[config.mk]
export PLATFORM = ihp-sg13g2
export DESIGN_NAME = uart_fifo_core
export DESIGN_NICKNAME = d
export VERILOG_FILES = /design/src/rtl/uart_pkg.sv /design/src/rtl/uart_sync_fifo.sv /design/src/rtl/uart_fifo_core.sv
export SDC_FILE = /design/constraint.sdc
export NUM_CORES = 1
export LEC_CHECK = 0
export BUFFER_PORTS_ARGS = -buffer_cell sg13g2_buf_2
export CAP_MARGIN = 25
export CORE_MARGIN = 18
export CORE_UTILIZATION = 36
export DETAILED_ROUTE_END_ITERATION = 6
export PLACE_DENSITY = 0.55
export SLEW_MARGIN = 20
export SYNTH_ARGS = -nofsm -noshare
export SYNTH_HDL_FRONTEND = slang
export SYNTH_SLANG_ARGS = --single-unit
[constraint.sdc]
create_clock -name Clk -period 1.82 [get_ports Clk]
set_clock_uncertainty 0.15 [all_clocks]
set_input_delay 0.364 -clock Clk [delete_from_list [all_inputs] [get_ports Clk]]
set_output_delay 0.364 -clock Clk [all_outputs]
set_load 0.01 [all_outputs]
[src/rtl/uart_pkg.sv]
// Shared definitions for the parametrised UART core: FSM state encoding,
// oversampling constants, RX flag bit positions and the parity helper.
package uart_pkg;

    typedef enum logic [2:0] {
        IDLE,
        START,
        DATA,
        PARITY,
        STOP
    } uart_state_e;

    localparam int OVERSAMPLE = 16;
    localparam int MID_SAMPLE = 8;

    localparam int ERR_FRAME  = 0;
    localparam int ERR_PARITY = 1;

    // Callers zero-extend narrower words, which leaves the XOR unchanged.
    function automatic logic parity_bit(input logic [7:0] data, input logic odd);
        return (^data) ^ odd;
    endfunction

endpackage

[src/rtl/uart_sync_fifo.sv]
// Single-clock FIFO with first-word fall-through output; a write into a full
// FIFO is accepted only when a pop happens in the same cycle.
module uart_sync_fifo #(
    parameter int WIDTH = 8,
    parameter int DEPTH = 16
) (
    input  logic             clk,
    input  logic             rst_n,
    input  logic             wr,
    input  logic             rd,
    input  logic [WIDTH-1:0] din,
    output logic [WIDTH-1:0] dout,
    output logic             full,
    output logic             empty
);

    localparam int AW = $clog2(DEPTH);

    logic [WIDTH-1:0] mem [DEPTH];
    logic [AW:0]      wr_ptr;
    logic [AW:0]      rd_ptr;
    logic             do_wr;
    logic             do_rd;

    // Extra pointer bit distinguishes full from empty when the indices match.
    assign empty = (wr_ptr == rd_ptr);
    assign full  = (wr_ptr[AW] != rd_ptr[AW]) && (wr_ptr[AW-1:0] == rd_ptr[AW-1:0]);
    assign do_rd = rd && !empty;
    assign do_wr = wr && (!full || do_rd);

    always_ff @(posedge clk or negedge rst_n) begin
        if (!rst_n) begin
            wr_ptr <= '0;
            rd_ptr <= '0;
        end else begin
            if (do_wr) wr_ptr <= wr_ptr + (AW+1)'(1);
            if (do_rd) rd_ptr <= rd_ptr + (AW+1)'(1);
        end
    end

    always_ff @(posedge clk) begin
        if (do_wr) mem[wr_ptr[AW-1:0]] <= din;
    end

    assign dout = mem[rd_ptr[AW-1:0]];

endmodule

[src/rtl/uart_fifo_core.sv]
// UART with shared 16x baud tick, FIFO-buffered transmitter and receiver,
// configurable data width, parity and stop bits.
module uart_fifo_core
    import uart_pkg::*;
#(
    parameter int NBITS      = 8,
    parameter int PARITY_EN  = 0,
    parameter int PARITY_ODD = 0,
    parameter int STOP_BITS  = 1,
    parameter int FIFO_DEPTH = 16,
    parameter int DIV_W      = 16
) (
    input  logic             Clk,
    input  logic             Rst_n,
    input  logic [DIV_W-1:0] BaudDiv,
    input  logic             Rx,
    output logic             Tx,
    input  logic [NBITS-1:0] TxData,
    input  logic             TxWr,
    output logic             TxFull,
    output logic             TxBusy,
    output logic [NBITS-1:0] RxData,
    output logic [1:0]       RxErr,
    output logic             RxEmpty,
    input  logic             RxRd,
    output logic             RxOverrun
);

    localparam logic [3:0] LAST_TICK = 4'(OVERSAMPLE - 1);
    localparam logic [3:0] MID_TICK  = 4'(MID_SAMPLE - 1);
    localparam logic [2:0] LAST_DATA = 3'(NBITS - 1);
    localparam logic [2:0] LAST_STOP = 3'(STOP_BITS - 1);
    localparam logic       ODD       = (PARITY_ODD != 0);

    logic [DIV_W-1:0] baud_cnt;
    logic             tick;

    assign tick = (baud_cnt >= BaudDiv);

    always_ff @(posedge Clk or negedge Rst_n) begin
        if (!Rst_n) baud_cnt <= '0;
        else        baud_cnt <= tick ? '0 : baud_cnt + 1'b1;
    end

    uart_state_e      tx_state;
    uart_state_e      tx_next;
    logic [3:0]       tx_tick_cnt;
    logic [2:0]       tx_bit_cnt;
    logic [NBITS-1:0] tx_shift;
    logic             tx_par;
    logic             tx_pop;
    logic             tx_bit_end;
    logic             tx_fifo_empty;
    logic [NBITS-1:0] tx_fifo_dout;

    uart_sync_fifo #(.WIDTH(NBITS), .DEPTH(FIFO_DEPTH)) u_tx_fifo (
        .clk   (Clk),
        .rst_n (Rst_n),
        .wr    (TxWr),
        .rd    (tx_pop),
        .din   (TxData),
        .dout  (tx_fifo_dout),
        .full  (TxFull),
        .empty (tx_fifo_empty)
    );

    assign tx_bit_end = tick && (tx_tick_cnt == LAST_TICK);

    always_ff @(posedge Clk or negedge Rst_n) begin
        if (!Rst_n) tx_state <= IDLE;
        else        tx_state <= tx_next;
    end

    // Leaving IDLE only on a tick keeps every bit exactly 16 ticks long.
    always_comb begin
        tx_next = tx_state;
        tx_pop  = 1'b0;
        case (tx_state)
            IDLE: begin
                if (tick && !tx_fifo_empty) begin
                    tx_next = START;
                    tx_pop  = 1'b1;
                end
            end
            START:  if (tx_bit_end) tx_next = DATA;
            DATA: begin
                if (tx_bit_end && tx_bit_cnt == LAST_DATA)
                    tx_next = (PARITY_EN != 0) ? PARITY : STOP;
            end
            PARITY: if (tx_bit_end) tx_next = STOP;
            STOP: begin
                if (tx_bit_end && tx_bit_cnt == LAST_STOP) begin
                    if (!tx_fifo_empty) begin
                        tx_next = START;
                        tx_pop  = 1'b1;
                    end else begin
                        tx_next = IDLE;
                    end
                end
            end
            default: tx_next = IDLE;
        endcase
    end

    always_comb begin
        TxBusy = (tx_state != IDLE);
        case (tx_state)
            START:   Tx = 1'b0;
            DATA:    Tx = tx_shift[0];
            PARITY:  Tx = tx_par;
            default: Tx = 1'b1;
        endcase
    end

    always_ff @(posedge Clk or negedge Rst_n) begin
        if (!Rst_n) begin
            tx_tick_cnt <= '0;
            tx_bit_cnt  <= '0;
        end else if (tx_next != tx_state) begin
            tx_tick_cnt <= '0;
            tx_bit_cnt  <= '0;
        end else if (tick) begin
            tx_tick_cnt <= tx_tick_cnt + 1'b1;
            if (tx_bit_end) tx_bit_cnt <= tx_bit_cnt + 1'b1;
        end
    end

    always_ff @(posedge Clk) begin
        if (tx_pop) begin
            tx_shift <= tx_fifo_dout;
            tx_par   <= parity_bit(8'(tx_fifo_dout), ODD);
        end else if (tx_state == DATA && tx_bit_end) begin
            tx_shift <= tx_shift >> 1;
        end
    end

    uart_state_e      rx_state;
    uart_state_e      rx_next;
    logic             rx_s1;
    logic             rx_s2;
    logic             rx_prev;
    logic             rx_fall;
    logic [3:0]       rx_tick_cnt;
    logic [2:0]       rx_bit_cnt;
    logic [NBITS-1:0] rx_shift;
    logic             rx_perr;
    logic             rx_samp;
    logic             rx_mid;
    logic             rx_push;
    logic [1:0]       rx_flags;
    logic             rx_full;
    logic [NBITS+1:0] rx_fifo_dout;

    always_ff @(posedge Clk or negedge Rst_n) begin
        if (!Rst_n) begin
            rx_s1   <= 1'b1;
            rx_s2   <= 1'b1;
            rx_prev <= 1'b1;
        end else begin
            rx_s1   <= Rx;
            rx_s2   <= rx_s1;
            rx_prev <= rx_s2;
        end
    end

    assign rx_fall = rx_prev && !rx_s2;
    assign rx_samp = tick && (rx_tick_cnt == LAST_TICK);
    assign rx_mid  = tick && (rx_tick_cnt == MID_TICK);

    always_ff @(posedge Clk or negedge Rst_n) begin
        if (!Rst_n) rx_state <= IDLE;
        else        rx_state <= rx_next;
    end

    // The START mid-point restarts the tick count, so later samples land mid-bit.
    always_comb begin
        rx_next = rx_state;
        case (rx_state)
            IDLE:   if (rx_fall) rx_next = START;
            START:  if (rx_mid) rx_next = rx_s2 ? IDLE : DATA;
            DATA: begin
                if (rx_samp && rx_bit_cnt == LAST_DATA)
                    rx_next = (PARITY_EN != 0) ? PARITY : STOP;
            end
            PARITY: if (rx_samp) rx_next = STOP;
            STOP:   if (rx_samp) rx_next = IDLE;
            default: rx_next = IDLE;
        endcase
    end

    always_comb begin
        rx_push              = (rx_state == STOP) && rx_samp;
        rx_flags             = '0;
        rx_flags[ERR_FRAME]  = ~rx_s2;
        rx_flags[ERR_PARITY] = rx_perr;
    end

    always_ff @(posedge Clk or negedge Rst_n) begin
        if (!Rst_n) begin
            rx_tick_cnt <= '0;
            rx_bit_cnt  <= '0;
            rx_perr     <= 1'b0;
            RxOverrun   <= 1'b0;
        end else begin
            if (rx_next != rx_state) begin
                rx_tick_cnt <= '0;
                rx_bit_cnt  <= '0;
            end else if (tick) begin
                rx_tick_cnt <= rx_tick_cnt + 1'b1;
                if (rx_samp) rx_bit_cnt <= rx_bit_cnt + 1'b1;
            end
            if (rx_state == IDLE)
                rx_perr <= 1'b0;
            else if (rx_state == PARITY && rx_samp)
                rx_perr <= rx_s2 ^ parity_bit(8'(rx_shift), ODD);
            RxOverrun <= rx_push && rx_full && !RxRd;
        end
    end

    always_ff @(posedge Clk) begin
        if (rx_state == DATA && rx_samp) rx_shift <= {rx_s2, rx_shift[NBITS-1:1]};
    end

    uart_sync_fifo #(.WIDTH(NBITS + 2), .DEPTH(FIFO_DEPTH)) u_rx_fifo (
        .clk   (Clk),
        .rst_n (Rst_n),
        .wr    (rx_push),
        .rd    (RxRd),
        .din   ({rx_flags, rx_shift}),
        .dout  (rx_fifo_dout),
        .full  (rx_full),
        .empty (RxEmpty)
    );

    // Storage is not reset, so the head is masked to zero while empty.
    assign RxData = RxEmpty ? '0 : rx_fifo_dout[NBITS-1:0];
    assign RxErr  = RxEmpty ? '0 : rx_fifo_dout[NBITS+1:NBITS];

endmodule

[ihp-sg13g2_excerpts/config.mk]
# Some lines of ihp-sg13g2/config.mk
# The design's config.mk overrides what is set with ?=.
export DONT_USE_CELLS += \
sg13g2_lgcp_1 \
sg13g2_sighold \
sg13g2_slgcp_1 \
sg13g2_dfrbp_2
export CORE_MARGIN ?= 17.5
export PLACE_DENSITY ?= 0.65
export MIN_ROUTING_LAYER    ?= Metal2
export MAX_ROUTING_LAYER    ?= Metal5
[ihp-sg13g2_excerpts/tech.lef]
# Some lines of ihp-sg13g2/lef/sg13g2_tech.lef
LAYER Metal1
  TYPE ROUTING ;
  DIRECTION HORIZONTAL ;
  PITCH 0.42 ;
  WIDTH 0.16 ;
END Metal1
LAYER Metal2
  TYPE ROUTING ;
  DIRECTION VERTICAL ;
  PITCH 0.48 ;
  WIDTH 0.20 ;
END Metal2
LAYER Metal3
  TYPE ROUTING ;
  DIRECTION HORIZONTAL ;
  PITCH 0.42 ;
  WIDTH 0.20 ;
END Metal3
LAYER Metal4
  TYPE ROUTING ;
  DIRECTION VERTICAL ;
  PITCH 0.48 ;
  WIDTH 0.20 ;
END Metal4
LAYER Metal5
  TYPE ROUTING ;
  DIRECTION HORIZONTAL ;
  PITCH 0.42 ;
  WIDTH 0.20 ;
END Metal5
# Some lines of ihp-sg13g2/lef/sg13g2_stdcell.lef
SITE CoreSite
  CLASS CORE ;
  SIZE 0.48 BY 3.78 ;
END CoreSite
[ihp-sg13g2_excerpts/setRC.tcl]
# Some lines of ihp-sg13g2/setRC.tcl
# kohm/um and pF/um, for estimates until the routed wires are extracted.
set_layer_rc -layer Metal2 -resistance 2.53519E-03 -capacitance 1.69121E-04
set_layer_rc -layer Metal3 -resistance 1.54329E-03 -capacitance 1.82832E-04
set_layer_rc -layer Metal4 -resistance 6.31424E-04 -capacitance 1.66454E-04
set_layer_rc -layer Metal5 -resistance 6.84051E-04 -capacitance 8.57431E-05
set_wire_rc -signal -resistance 2.07259E-03 -capacitance 1.73072E-04
set_wire_rc -clock -resistance 2.48603E-03 -capacitance 1.44812E-04
[ihp-sg13g2_excerpts/cells.lib]
/* An excerpt, not the whole library; the values are those that the flow read. Cells: for some kinds
   of gate, the type with the most total area after synthesis (run 1). It also covers part of the
   worst setup path after synthesis (run 1). Some of that path's arcs have their delay table, in
   full. Where several tables fit an arc's edges, the slowest sets its delay; tables that set no
   delay on this path are left out. Further tables are examples, with their first few index points
   only. Other cells, attributes and tables are omitted. */
/* ihp-sg13g2/lib/sg13g2_stdcell_typ_1p20V_25C.lib */
library (sg13g2_stdcell_typ_1p20V_25C) {
  delay_model : table_lookup;
  capacitive_load_unit (1,pf);
  leakage_power_unit : "1pW";
  time_unit : "1ns";
  voltage_unit : "1V";
  input_threshold_pct_fall : 50;
  input_threshold_pct_rise : 50;
  nom_temperature : 25;
  nom_voltage : 1.2;
  output_threshold_pct_fall : 50;
  output_threshold_pct_rise : 50;
  slew_lower_threshold_pct_fall : 20;
  slew_lower_threshold_pct_rise : 20;
  slew_upper_threshold_pct_fall : 80;
  slew_upper_threshold_pct_rise : 80;
  operating_conditions (sg13g2_stdcell_typ_1p20V_25C) {
    process : 1;
    temperature : 25;
    voltage : 1.2;
  }
  lu_table_template (TIMING_DELAY_7x7ds1) {
    variable_1 : input_net_transition;
    variable_2 : total_output_net_capacitance;
  }
  power_lut_template (passive_POWER_7x1ds1) {
    variable_1 : input_transition_time;
  }
  cell (sg13g2_a21o_2) {
    area : 14.5152;
    pin (X) {
      direction : "output";
      function : "((A1*A2)+B1)";
      timing () {
        related_pin : "A2";
        timing_sense : positive_unate;
        timing_type : combinational;
        when : "!B1";
        cell_rise (TIMING_DELAY_7x7ds1) {
          index_1 ("0.0186, 0.0966, 0.174, 0.3294, 0.6408, 1.263, 2.5074");
          index_2 ("0.001, 0.0468, 0.078, 0.1296, 0.216, 0.36, 0.6");
          values ( \
            "0.0900747, 0.167416, 0.211549, 0.283616, 0.403707, 0.603208, 0.934935", \
            "0.124156, 0.202096, 0.246234, 0.318293, 0.438209, 0.637695, 0.969691", \
            "0.149722, 0.229063, 0.273381, 0.345436, 0.465369, 0.66495, 0.996824", \
            "0.188454, 0.271042, 0.315094, 0.387195, 0.507055, 0.706463, 1.0386", \
            "0.245533, 0.334261, 0.378575, 0.450272, 0.570085, 0.769418, 1.10161", \
            "0.321702, 0.424072, 0.469333, 0.54099, 0.65999, 0.859163, 1.19016", \
            "0.418851, 0.542019, 0.590278, 0.66265, 0.783008, 0.982274, 1.31298" \
          );
        }
      }
    }
    pin (A1) {
      direction : "input";
      capacitance : 0.00289873;
      rise_capacitance : 0.00286464;
      fall_capacitance : 0.00293283;
    }
    pin (A2) {
      direction : "input";
      capacitance : 0.00289238;
      rise_capacitance : 0.00291945;
      fall_capacitance : 0.00286531;
    }
    pin (B1) {
      direction : "input";
      capacitance : 0.00274853;
      rise_capacitance : 0.00279527;
      fall_capacitance : 0.00270179;
    }
  }
  cell (sg13g2_buf_1) {
    area : 7.2576;
    cell_leakage_power : 110.317;
    pin (X) {
      direction : "output";
      function : "A";
    }
    pin (A) {
      direction : "input";
      capacitance : 0.00226339;
      rise_capacitance : 0.00229273;
      fall_capacitance : 0.00223405;
    }
  }
  cell (sg13g2_buf_8) {
    area : 23.5872;
    pin (X) {
      direction : "output";
      function : "A";
      timing () {
        related_pin : "A";
        timing_sense : positive_unate;
        timing_type : combinational;
        cell_rise (TIMING_DELAY_7x7ds1) {
          index_1 ("0.0186, 0.0966, 0.174, 0.3294, 0.6408, 1.263, 2.5074");
          index_2 ("0.001, 0.1872, 0.312, 0.5184, 0.864, 1.44, 2.4");
          values ( \
            "0.0558704, 0.128711, 0.172578, 0.244419, 0.365035, 0.565099, 0.898737", \
            "0.0936785, 0.167695, 0.211413, 0.283443, 0.403843, 0.604508, 0.938082", \
            "0.118276, 0.194256, 0.23788, 0.309986, 0.430223, 0.630608, 0.964049", \
            "0.153844, 0.234287, 0.277558, 0.348997, 0.468887, 0.668695, 1.00243", \
            "0.202884, 0.292883, 0.335451, 0.406911, 0.526009, 0.725633, 1.05896", \
            "0.269509, 0.377137, 0.419155, 0.489546, 0.608051, 0.806617, 1.13888", \
            "0.359444, 0.487487, 0.536873, 0.606497, 0.725066, 0.923544, 1.25452" \
          );
        }
      }
    }
    pin (A) {
      direction : "input";
      capacitance : 0.00856578;
      rise_capacitance : 0.00870885;
      fall_capacitance : 0.00842272;
    }
  }
  cell (sg13g2_dfrbpq_1) {
    area : 48.9888;
    cell_leakage_power : 510.516;
    pin (Q) {
      direction : "output";
      function : "IQ";
    }
    pin (CLK) {
      direction : "input";
      capacitance : 0.00276968;
      rise_capacitance : 0.00296935;
      fall_capacitance : 0.00253673;
      internal_power () {
        rise_power (passive_POWER_7x1ds1) {
          index_1 ("0.0186, 0.0966, 0.174");
          values ( \
            "0.0110468, 0.0106605, 0.0106869" \
          );
        }
      }
    }
    pin (D) {
      direction : "input";
      capacitance : 0.00141962;
      rise_capacitance : 0.00140953;
      fall_capacitance : 0.00142972;
    }
    pin (RESET_B) {
      direction : "input";
      capacitance : 0.00508666;
      rise_capacitance : 0.00509659;
      fall_capacitance : 0.00507838;
    }
    ff (IQ,IQN) {
      clear : "RESET_B'";
      clocked_on : "CLK";
      next_state : "D";
    }
  }
  cell (sg13g2_mux2_1) {
    area : 18.144;
    cell_leakage_power : 246.339;
    pin (X) {
      direction : "output";
      function : "(!S*A0)+(S*A1)";
    }
    pin (A0) {
      direction : "input";
      capacitance : 0.00278055;
      rise_capacitance : 0.00282301;
      fall_capacitance : 0.00273808;
    }
    pin (A1) {
      direction : "input";
      capacitance : 0.00288461;
      rise_capacitance : 0.0029269;
      fall_capacitance : 0.00284232;
    }
    pin (S) {
      direction : "input";
      capacitance : 0.00505031;
      rise_capacitance : 0.00509659;
      fall_capacitance : 0.00500403;
    }
  }
}
**The excerpt's cells in the synthesized netlist (run 1)**

Cells by type:

| library cell | number | total area (um2) |
|---|---|---|
| dfrbpq_1 | 366 | 17929.9 |
| mux2_1 | 308 | 5588.4 |
| buf_1 | 90 | 653.2 |
| buf_8 | 20 | 471.7 |
| a21o_2 | 1 | 14.5 |
| other types (32) | 549 | 8006.4 |
| all cells | 1334 | 32664.1 |

**Worst setup path after synthesis (run 1), arc by arc**

No wires, ideal clock.

- Path type: input port to flip-flop
- Input arrival: 0.3640 ns

Arc by arc:

| library cell | pins | transitions | input transition (ns) | fanout | load (pF) | arc delay (ns) | arrival at the output (ns) |
|---|---|---|---|---|---|---|---|
| xor2_1 | A to X | fall to fall | 0.0000 | 1 | 0.0056 | 0.0935 | 0.4575 |
| nor4_2 | C to Y | fall to rise | 0.0575 | 2 | 0.0058 | 0.1324 | 0.5898 |
| nand4_1 | A to Y | rise to fall | 0.1138 | 1 | 0.0028 | 0.1030 | 0.6928 |
| nor2_1 | B to Y | fall to rise | 0.0839 | 2 | 0.0060 | 0.0866 | 0.7794 |
| a21o_2 | A2 to X | rise to rise | 0.0789 | 1 | 0.0087 | 0.1295 | 0.9089 |
| buf_8 | A to X | rise to rise | 0.0378 | 3 | 0.0113 | 0.0692 | 0.9781 |
| nand4_1 | A to Y | rise to fall | 0.0202 | 1 | 0.0036 | 0.0780 | 1.0562 |
| buf_4 | A to X | fall to fall | 0.0814 | 3 | 0.0278 | 0.1114 | 1.1675 |
| buf_16 | A to X | fall to fall | 0.0377 | 10 | 0.0575 | 0.0823 | 1.2498 |
| nor4_2 | C to Y | fall to rise | 0.0273 | 1 | 0.0087 | 0.1404 | 1.3902 |
| buf_8 | A to X | rise to rise | 0.1461 | 10 | 0.0510 | 0.1296 | 1.5198 |
| mux2_1 | S to X | rise to fall | 0.0437 | 1 | 0.0014 | 0.1506 | 1.6705 |

- Arrival time: 1.6705 ns
- Required time: 1.5477 ns
- Path slack: -0.1227 ns

==> results of run 1 <==
[cell type report]
type,instances,area [sq um],share of cell area
flip-flops and latches,366,17900,0.443
clock buffers,57,2590,0.0639
repair buffers,326,4470,0.111
tie cells,305,2210,0.0547
inverters,28,152,0.00377
clock inverters,1,7.26,0.000179
multi-input cells,782,13100,0.324
[stage by stage]
| step | std cells | setup TNS (ns) |
|---|---|---|
| after global routing | 1865 | -65.14 |
| final | 1865 | -18.14 |
| after detailed placement | 1767 | -99.03 |
| after global placement | 1766 | -89.97 |
| after CTS | 1848 | -23.59 |
| after floorplan | 1638 | -11.60 |
[how the worst min path moves through the flow]
| stage | from | endpoint | slack [ns] | depth (start not counted) |
|---|---|---|---|---|
| 2_1_floorplan | rx_s1$_DFF_PN1_ | rx_s2$_DFF_PN1_ | 0.03 | 0 |
| 3_3_place_gp | rx_s1$_DFF_PN1_ | rx_s2$_DFF_PN1_ | 0.04 | 0 |
| 3_5_place_dp | rx_s1$_DFF_PN1_ | rx_s2$_DFF_PN1_ | 0.04 | 0 |
| 4_1_cts | rx_s1$_DFF_PN1_ | rx_s2$_DFF_PN1_ | 0.05 | 0 |
| 5_1_grt | rx_s1$_DFF_PN1_ | rx_s2$_DFF_PN1_ | 0.06 | 0 |
| 6_report | rx_s1$_DFF_PN1_ | rx_s2$_DFF_PN1_ | 0.05 | 0 |
[what timing repair did]
item,4_1_cts,5_1_grt
setup buffers,23,19
hold endpoints to repair,1,0
endpoints found under the setup margin,311,350
gates resized for setup,82,62
pin swaps,13,31
hold buffers,1,0
[cell usage in the layout, fill, tap and decap left out, types with 3 or more instances in the layout]
cell      Yosys  routed
a21o_1        6       6
a21oi_1      12       8
a21oi_2       1       5
a221oi_1      6       6
a22oi_1      15      15
and2_1       11       8
and2_2        0       3
buf_1        90     149
buf_16        1      73
buf_2        36      70
buf_4        10      12
buf_8        20      78
dfrbpq_1    366     362
dfrbpq_2      0       4
inv_1        28      28
mux2_1      308     308
mux4_1       80      80
nand2_1      35      32
nand2_2       0       3
nand2b_1     21      21
nand3_1      28      28
nand3b_1      4       4
nand4_1      12      12
nor2_1       46      42
nor2_2        1       5
nor2b_1      21      15
nor2b_2       0       6
nor3_1       19       9
nor3_2       11      21
nor4_2       16      18
o21ai_1      35      35
or2_1         6       6
or3_1         4       4
tiehi         1     305
xnor2_1      39      39
xor2_1       36      36
[cells in the mapped netlist]
master,n,area share
nand3b_1,4,0.0016
buf_1,90,0.020
a21oi_2,1,0.00044
buf_4,10,0.0044
and3_1,2,0.00078
nand2b_1,21,0.0058
buf_2,36,0.010
nor2_2,1,0.00033
and4_1,2,0.00089
nand4_1,12,0.0040
nor4_1,2,0.00067
a221oi_1,6,0.0027
a21oi_1,12,0.0033
nor4_2,16,0.011
or4_1,2,0.00089
nor2b_1,21,0.0058
a22oi_1,15,0.0050
buf_8,20,0.014
dfrbpq_1,366,0.55
o21ai_1,35,0.0097
xor2_1,36,0.016
or2_1,6,0.0017
a21o_1,6,0.0023
a21o_2,1,0.00044
nor2_1,46,0.010
mux4_1,80,0.093
nor3_2,11,0.0055
inv_1,28,0.0047
xnor2_1,39,0.017
and2_1,11,0.0031
mux2_1,308,0.17
nand3_1,28,0.0078
nand2_1,35,0.0078
tiehi,1,0.00022
buf_16,1,0.0014
or3_1,4,0.0016
nor3_1,19,0.0053
[power by group through the flow]
stage / sequential, W / combinational [W] / clock, W
6_report: 0.0140 / 0.00751 / 0.00697
3_3_place_gp: 0.0140 / 0.00659 / 0
2_1_floorplan: 0.0138 / 0.00506 / 0
3_5_place_dp: 0.0141 / 0.00664 / 0
5_1_grt: 0.0141 / 0.00805 / 0.00736
4_1_cts: 0.0140 / 0.00723 / 0.00707
[per-layer routing]
metal	up-vias	track usage
Metal5	-	0
Metal2	4937	0.158
Metal4	0	0.000595
Metal3	46	0.106
Metal1	5877	-
[flip-flops by register name (all words and copies together) (netlist names)]
register / flops
baud_cnt: 16
u_tx_fifo.mem: 128
rx_s1: 1
rx_bit_cnt: 3
tx_state: 3
rx_perr: 1
rx_shift: 8
u_rx_fifo.mem: 160
rx_state: 3
tx_shift: 8
tx_bit_cnt: 3
u_tx_fifo.rd_ptr: 5
tx_tick_cnt: 4
u_tx_fifo.wr_ptr: 5
RxOverrun: 1
rx_s2: 1
u_rx_fifo.rd_ptr: 5
tx_par: 1
u_rx_fifo.wr_ptr: 5
rx_prev: 1
rx_tick_cnt: 4
[kinds of logic (layout without fill, tap and decap cells)]
kind of cell              Yosys count  after routing
muxes                             388            388
DFF                               366            366
and+or+nand+nor                   243            243
buffers and inverters             185            412
AOI/OAI and AO/OA                  76             76
xor gates and xnor gates           75             75
other                               1            305
==> metrics.md, run 1 <==
| Metric | Value |
|---|---|
| Pre-CTS setup slack | `-0.393 ns` |
| Worst skew pair latency | `0.28 ns` |
| Root buffer cell | `buf_16` |
| Cell Pwr Density | `703 nW/um^2` |
| Slew HR | `0.876` |
| Largest stage delay, worst path | `0.19 ns` |
| Metal2 WL | `31,000 um` |
| Fin. Hold Viols | `0` |
| Gate power share | `0.264` |
| Rows | `79` |
| Max-fanout violation count | `0` |
| Post-Syn Area per Cell | `24.5 sq um` |
| H-tree depth reported by CTS | `3` |
| Worst VDD drop | `9.81 mV` |
| Total Die Area | `114,000 sq um` |
| Failing checks | `negative setup slack` |
| Yosys warning total | `1` |
| Fillers | `5,035` |
| Period utilization | `1.08` |
| Post-synthesis cell count | `1,334` |
| Total GRT Usage | `0.0648` |
| DR pass1 iterations | `4` |
| Port Buffer Count | `43` |
| Startpoint Class | `flop` |
| Final Max Slew Viols | `0` |
| Clock Pin Slew Worst Setup and Hold Paths | `0.03 ns` |
| Worst Tran Pin Value | `0.312 ns` |
| Max Cap Viol | `0` |
| Vias in the first global route | `12,100` |
| Number of clock sinks | `366` |
| Routed Antenna Nets | `0` |
| Sequential fraction of the synthesis area | `0.549` |
| FF-to-FF Start | `baud_cnt[10]$_DFF_PN0_` |
| Detailed Route WL | `55,800 um` |
| Min-delay worst type | `flop to flop` |
| Final non-filler cell area | `40,500 sq um` |
| Worst endpoint required time | `1.83 ns` |
| Critical path data arrival time | `1.97 ns` |
| Gpl congestion | `0.450` |
| Cell count along the critical path | `12` |
| Leakage | `3400 nW` |
| Core area | `89,900 sq um` |
| N_diodes | `0` |
| CP Launch Point | `baud_cnt[10]$_DFF_PN0_` |
| Switching share of power | `0.202` |
| Area Growth Syn to Fin | `23.9%` |
| Metal4 WL | `290 um` |
| Total grt overflow | `0` |
| Reg-to-reg endpoint | `u_rx_fifo.mem[12][1]$_DFFE_PP_` |
| Global-route wire length before repair | `86,400 um` |
| Post-Syn Area | `32,700 sq um` |
| Post-route DRC | `0` |
| Sequential power share | `0.491` |
| Layout Nets | `1,893` |
| Routed wl Metal3 | `24,500 um` |
| Setup violators final | `285` |
| Vert. Die Dim | `337 um` |
| Via Count | `10,900` |
| Net switching power | `0.00576 W` |
| Post-layout min period | `1.96 ns` |
| P_int | `0.0227 W` |
| Top sig layer | `Metal4` |
| Ports | `44` |
| Inserted Clock Buffers | `55` |
| Largest net degree at the start of global routing | `9` |
| Max Freq | `0.511 GHz` |
| Cells along the critical path | `nor2b_2, nor4_2, nand4_1, nor2_1, a21o_2, nand4_1, buf_4, buf_1, nor4_2, buf_2, buf_8, mux2_1` |
| Proportion of synthesized area in mux cells | `0.264` |
| Hold slack final | `0.0519 ns` |
| Util after Layout | `0.450` |
| DR WL/cell | `29.9 um` |
| Die W | `337 um` |
| Clock Tree Buf Depth | `3` |
| R2r setup slk | `-0.14 ns` |
| Crit path kind | `flop to flop` |
| Vias per cell | `5.82` |
| Clock power share | `0.245` |
| Outcome | `complete, but fails checks` |
| CP endpoint | `u_rx_fifo.mem[12][1]$_DFFE_PP_` |
| Worst path bufs/invs | `4` |
| Largest family of logic cells by synthesized area | `multiplexers` |
| Synthesized flop and latch total | `366` |
| Simple-Gate Fraction of Synth Area | `0.0743` |
| HPWL after DPL | `41,300 um` |
| CTS tree | `done` |
| Antenna violations before repair | `0` |
| Tapcell Cnt | `0` |
| Worst R2R Path Depth | `12` |
| DP Area | `36,400 sq um` |
| Final Total Pwr | `0.0284 W` |
| Crit-path max FO | `5` |
| Final worst slack | `-0.137 ns` |
| Critical-path cell with the highest stage delay | `dfrbpq_2` |
| Post-synthesis xor/xnor area fraction | `0.0333` |
| Iter 0 DRT Violations | `462` |
| Worst Setup End Kind | `flop` |
| Compound-Gate Fraction of Synth Area | `0.0239` |
| Netlist cell types | `37` |
| Top delay family on crit path | `simple AND/OR/NAND/NOR gates` |
| Share of post-route cells with drive strength above 1 | `0.161` |
| RSZ-0062 raised after global routing | `true` |
| Starting density of the core | `0.363` |
Note: power is estimated with default switching activity, not from simulation.
==> run 2, diff against run 1 <==
--- a/config.mk
+++ b/config.mk
@@ -8,9 +8,10 @@
 export BUFFER_PORTS_ARGS = -buffer_cell sg13g2_buf_2
 export CAP_MARGIN = 25
 export CORE_MARGIN = 18
-export CORE_UTILIZATION = 36
+export CORE_UTILIZATION = 40
+export CTS_CLUSTER_DIAMETER = 200
 export DETAILED_ROUTE_END_ITERATION = 6
-export PLACE_DENSITY = 0.55
+export PLACE_DENSITY = 0.6
 export SLEW_MARGIN = 20
 export SYNTH_ARGS = -nofsm -noshare
 export SYNTH_HDL_FRONTEND = slang
==> constraint.sdc (replaced) <==
create_clock -name Clk -period 1.82 [get_ports Clk]
set_clock_uncertainty 0.15 [all_clocks]
set_input_delay 0.364 -clock Clk [delete_from_list [all_inputs] [get_ports Clk]]
set_output_delay 0.364 -clock Clk [all_outputs]
set_load 0.005 [all_outputs]
==> metrics.md, run 2 (synthesis gave the netlist of run 1 again) <==
| Metric | Value |
|---|---|
| Worst hold start | `rx_s1$_DFF_PN1_` |
| Via Count | `10,800` |
| Hold depth | `0` |
| Post-layout min period | `1.89 ns` |
| Hold slack final | `0.0447 ns` |
| Root buffer cell | `buf_16` |
| RSZ-0062 raised after global routing | `true` |
| Commonest non-fill, non-tap cell in the layout | `dfrbpq_1` |
| Vias per cell | `5.82` |
| Die W | `322 um` |
| Port Buffer Count | `43` |
| Rows | `75` |
| Total Die Area | `104,000 sq um` |
| Final Total Pwr | `0.0281 W` |
| Worst skew pair latency | `0.28 ns` |
| P_int | `0.0224 W` |
| Post-route DRC | `0` |
| N_diodes | `0` |
| Post-route setup TNS | `-6.71 ns` |
| Tapcell Cnt | `0` |
| Clock Pin Slew Worst Setup and Hold Paths | `0.03 ns` |
| Placed cell count | `1,766` |
| Final worst slack | `-0.0717 ns` |
| Clock power share | `0.248` |
| Fin. Hold Viols | `0` |
| Final Max Slew Viols | `0` |
| Reg-to-reg endpoint | `u_rx_fifo.mem[12][7]$_DFFE_PP_` |
| R2r setup slk | `-0.07 ns` |
| Critical path data arrival time | `1.90 ns` |
| Area Growth Syn to Fin | `23.2%` |
| Metal4 WL | `245 um` |
| Leakage | `2850 nW` |
| Cts hold-fix bufs | `0` |
| Global-route wire length before repair | `84,600 um` |
| Max Freq | `0.529 GHz` |
| Setup violators final | `195` |
| Inserted Clock Buffers | `55` |
| Vert. Die Dim | `322 um` |
| Metal2 WL | `30,400 um` |
| Antenna violations before repair | `0` |
| Max reg flops | `160` |
| FF-to-FF Start | `baud_cnt[10]$_DFF_PN0_` |
| HPWL after DPL | `40,400 um` |
| Net switching power | `0.00567 W` |
| Cell Pwr Density | `698 nW/um^2` |
| Starting density of the core | `0.404` |
| WHS Endpoint | `rx_s2$_DFF_PN1_` |
| Total grt overflow | `0` |
| Crit path kind | `flop to flop` |
| Core area | `80,800 sq um` |
| Failing checks | `negative setup slack` |
| Outcome | `complete, but fails checks` |
| Min-delay worst type | `flop to flop` |
| Share of post-route cells with drive strength above 1 | `0.157` |
| Layout Nets | `1,881` |
| Iter 0 DRT Violations | `354` |
| Cell Count, Final, Fillers Out | `1,853` |
| Vias in the first global route | `12,000` |
| Total GRT Usage | `0.0693` |
| Worst Tran Pin Value | `0.319 ns` |
| Number of clock sinks | `366` |
| Worst Setup End Kind | `flop` |
| Detailed Route WL | `54,400 um` |
| Period utilization | `1.04` |
| DR WL/cell | `29.3 um` |
| Ports | `44` |
| Crit-path max FO | `8` |
| Gate power share | `0.253` |
| Routed Antenna Nets | `0` |
| Switching share of power | `0.202` |
| Sequential power share | `0.499` |
| Worst R2R Path Depth | `11` |
| Slew HR | `0.873` |
| Routed wl Metal3 | `23,800 um` |
| Gpl congestion | `0.443` |
| Worst endpoint required time | `1.82 ns` |
| Largest net degree at the start of global routing | `9` |
| Max-fanout violation count | `0` |
| Most frequent cells in the layout | `dfrbpq_1, mux2_1, tiehi` |
| Startpoint Class | `flop` |
| Worst VDD drop | `13.3 mV` |
| Max Cap Viol | `0` |
| H-tree depth reported by CTS | `3` |
| Clock Tree Buf Depth | `3` |
| CTS tree | `done` |
| DR pass1 iterations | `4` |
==> run 2: cell types whose count changed in the layout (fill, tap and decap cells not counted), sizes merged <==
cell / change
dlygate4sd3: -1
buf: -11
==> run 2: how the worst max path moves through the flow <==
| stage | startpoint | end | cells after the start |
|---|---|---|---|
| finish | baud_cnt[10]$_DFF_PN0_ | u_rx_fifo.mem[12][7]$_DFFE_PP_ | 11 |
| global route | baud_cnt[10]$_DFF_PN0_ | u_rx_fifo.mem[9][3]$_DFFE_PP_ | 11 |
| CTS | baud_cnt[2]$_DFF_PN0_ | u_rx_fifo.mem[1][6]$_DFFE_PP_ | 11 |
| detailed placement | BaudDiv[14] | u_rx_fifo.mem[1][3]$_DFFE_PP_ | 12 |
| global placement | BaudDiv[10] | u_rx_fifo.mem[1][3]$_DFFE_PP_ | 12 |
| floorplan | BaudDiv[10] | u_rx_fifo.mem[8][8]$_DFFE_PP_ | 12 |
==> run 2: power by group through the flow <==
stage          Combinational, W  Sequential [W]  Clock, W
3_5_place_dp            0.00651          0.0141         0
6_report                0.00711          0.0140   0.00696
2_1_floorplan           0.00506          0.0138         0
3_3_place_gp            0.00647          0.0140         0
5_1_grt                 0.00764          0.0142   0.00734
4_1_cts                 0.00702          0.0140   0.00704
==> run 2: routing by layer <==
metal | global-route usage | part of all wire
Metal3 | 0.113 | 0.44
Metal5 | 0 | 0
Metal2 | 0.170 | 0.56
Metal4 | 0 | 0.0045
==> run 2: layout make-up <==
class	count	area, sq um
fill	4311	40600
sequential	366	17900
multi-input combinational	782	13100
timing repair buffer	314	4260
clock buffer	57	2590
tie	305	2210
inverter	28	156
clock inverter	1	7.26
==> run 2: metrics by stage <==
step	setup WS (ns)	instance area, sq um	utilization
after CTS	-0.115	39900	0.494
after global routing	-0.231	40200	0.498
after detailed placement	-0.341	36300	0.450
after floorplan	-0.0953	35000	-
after global placement	-0.325	36300	0.450
final	-0.0717	40200	0.498
==> run 2: what timing repair did <==
action | 4_1_cts | 5_1_grt
gates resized for setup | 96 | 40
endpoints found under the setup margin | 310 | 348
setup buffers | 21 | 15
pin swaps | 26 | 22
==> run 2: critical path, stage by stage, from the launching register on <==
cell and delay [ns]:
dfrbpq_2 0.18, nor2b_2 0.09, nor4_2 0.16, a221oi_1 0.10, o21ai_1 0.14, a21o_2 0.14, nand4_1 0.10, buf_4 0.14
buf_16 0.10, nor4_2 0.13, buf_4 0.17, mux2_1 0.16
==> run 3, diff against run 2 <==
--- a/config.mk
+++ b/config.mk
@@ -5,13 +5,14 @@
 export SDC_FILE = /design/constraint.sdc
 export NUM_CORES = 1
 export LEC_CHECK = 0
-export BUFFER_PORTS_ARGS = -buffer_cell sg13g2_buf_2
+export BUFFER_PORTS_ARGS = -buffer_cell sg13g2_buf_4
 export CAP_MARGIN = 25
 export CORE_MARGIN = 18
 export CORE_UTILIZATION = 40
 export CTS_CLUSTER_DIAMETER = 200
 export DETAILED_ROUTE_END_ITERATION = 6
 export PLACE_DENSITY = 0.6
+export SKIP_CTS_REPAIR_TIMING = 1
 export SLEW_MARGIN = 20
 export SYNTH_ARGS = -nofsm -noshare
 export SYNTH_HDL_FRONTEND = slang
==> metrics.md, run 3 (synthesis gave the netlist of run 1 again) <==
| Metric | Value |
|---|---|
| WHS Endpoint | `rx_s2$_DFF_PN1_` |
| Commonest non-fill, non-tap cell in the layout | `dfrbpq_1` |
| Cell Pwr Density | `697 nW/um^2` |
| Total GRT Usage | `0.0683` |
| Detailed Route WL | `53,600 um` |
| Number of clock sinks | `366` |
| Fin. Hold Viols | `0` |
| Critical path data arrival time | `1.93 ns` |
| Critical-path cell with the highest stage delay | `dfrbpq_1` |
| Worst endpoint required time | `1.83 ns` |
| Iter 0 DRT Violations | `345` |
| Inserted Clock Buffers | `55` |
| CP most frequent cell | `nor3_2` |
| Max Freq | `0.521 GHz` |
| Ports | `44` |
| Outcome | `complete, but fails checks` |
| Worst hold start | `rx_s1$_DFF_PN1_` |
| Tapcell Cnt | `0` |
| Top delay family on crit path | `simple AND/OR/NAND/NOR gates` |
| Placed cell count | `1,757` |
| Final non-filler cell area | `40,100 sq um` |
| Routed Antenna Nets | `0` |
| Setup violators final | `277` |
| Global-route wire length before repair | `83,500 um` |
| Crit path kind | `flop to flop` |
| Leakage | `2850 nW` |
| Starting density of the core | `0.404` |
| Most frequent cells in the layout | `dfrbpq_1, mux2_1, tiehi` |
| Total Die Area | `104,000 sq um` |
| Via Count | `10,700` |
| Worst skew pair latency | `0.28 ns` |
| RSZ-0062 raised after global routing | `true` |
| Worst VDD drop | `9.88 mV` |
| Crit-path max FO | `8` |
| Worst Setup End Kind | `flop` |
| Worst R2R Path Depth | `11` |
| Area Growth Syn to Fin | `22.6%` |
| Hold depth | `0` |
| Slew HR | `0.884` |
| Port Buffer Count | `43` |
| Max reg flops | `160` |
| R2r setup slk | `-0.10 ns` |
| Reg-to-reg endpoint | `u_rx_fifo.mem[2][6]$_DFFE_PP_` |
| Period utilization | `1.06` |
| Max Cap Viol | `0` |
| Total grt overflow | `0` |
| Largest net degree at the start of global routing | `9` |
| HPWL after DPL | `40,500 um` |
| N_diodes | `0` |
| H-tree depth reported by CTS | `3` |
| DR pass1 iterations | `4` |
| Startpoint Class | `flop` |
| Largest stage delay, worst path | `0.18 ns` |
| DR WL/cell | `29.2 um` |
| FF-to-FF Start | `baud_cnt[15]$_DFF_PN0_` |
| Cells along the critical path | `xor2_1, nor3_2, nand3_1, o21ai_1, a21o_2, nand4_1, buf_4, buf_8, nor3_2, buf_2, mux2_1` |
| Core area | `80,800 sq um` |
| Vias in the first global route | `11,900` |
| Worst path bufs/invs | `3` |
| Vias per cell | `5.80` |
| Antenna violations before repair | `0` |
| Clock Pin Slew Worst Setup and Hold Paths | `0.02 ns` |
| Final Max Slew Viols | `0` |
| Clock Tree Buf Depth | `3` |
| Cell count along the critical path | `11` |
| Rows | `75` |
| Gpl congestion | `0.445` |
| Root buffer cell | `buf_16` |
| Max-fanout violation count | `0` |
| DP Area | `36,700 sq um` |
| Die W | `322 um` |
| Post-layout min period | `1.92 ns` |
| Vert. Die Dim | `322 um` |
| Layout Nets | `1,864` |
| Final Total Pwr | `0.0279 W` |
| Failing checks | `negative setup slack` |
| Post-route DRC | `0` |
| CTS tree | `done` |
| Final worst slack | `-0.101 ns` |
| Cell Count, Final, Fillers Out | `1,836` |
| Worst Tran Pin Value | `0.291 ns` |
| Min-delay worst type | `flop to flop` |
| Share of post-route cells with drive strength above 1 | `0.154` |
[run 3: changes by cell type in the layout (fill, tap and decap cells not counted), sizes merged]
cell,change
buf,-17
[run 3: routing by layer]
metal / wire length (um) / vias up / global-route usage
Metal5: 14 / - / 0
Metal4: 333 / 2 / 0.000247
Metal3: 23200 / 70 / 0.110
Metal2: 30000 / 4754 / 0.168
Metal1: - / 5826 / -
[run 3: how the worst max path moves through the flow]
stage / startpoint / endpoint / slack, ns
floorplan: BaudDiv[10] / u_rx_fifo.mem[8][8]$_DFFE_PP_ / -0.1
global placement: BaudDiv[10] / u_rx_fifo.mem[2][8]$_DFFE_PP_ / -0.33
detailed placement: BaudDiv[0] / u_rx_fifo.mem[2][8]$_DFFE_PP_ / -0.35
CTS: u_rx_fifo.rd_ptr[0]$_DFFE_PN0P_ / RxData[5] / -0.33
global route: baud_cnt[15]$_DFF_PN0_ / u_tx_fifo.mem[6][1]$_DFFE_PP_ / -0.24
finish: baud_cnt[15]$_DFF_PN0_ / u_rx_fifo.mem[2][6]$_DFFE_PP_ / -0.10
[run 3: power breakdown]
part / switching, W / internal [W]
logic: 0.00259 / 0.00437
clock network: 0.00239 / 0.00455
registers: 0.000639 / 0.0134
[run 3: metrics by stage]
step	hold WS [ns]	util	setup slack, ns	setup TNS (ns)
2_1_floorplan	0.0336	-	-0.0953	-11.60
3_3_place_gp	0.0387	0.453	-0.334	-82.62
3_5_place_dp	0.0396	0.454	-0.351	-87.23
4_1_cts	0.0285	0.486	-0.331	-22.92
5_1_grt	0.0285	0.496	-0.240	-54.70
6_report	0.0443	0.496	-0.101	-11.99
[run 3: cell type report]
cell class	count	area, sq um
Clock buffer	57	2590
Clock inverter	1	7.26
Fill cell	4338	40800
Inverter	28	154
Multi-Input combinational cell	782	13100
Sequential cell	366	17900
Tie cell	305	2210
Timing Repair Buffer	297	4080
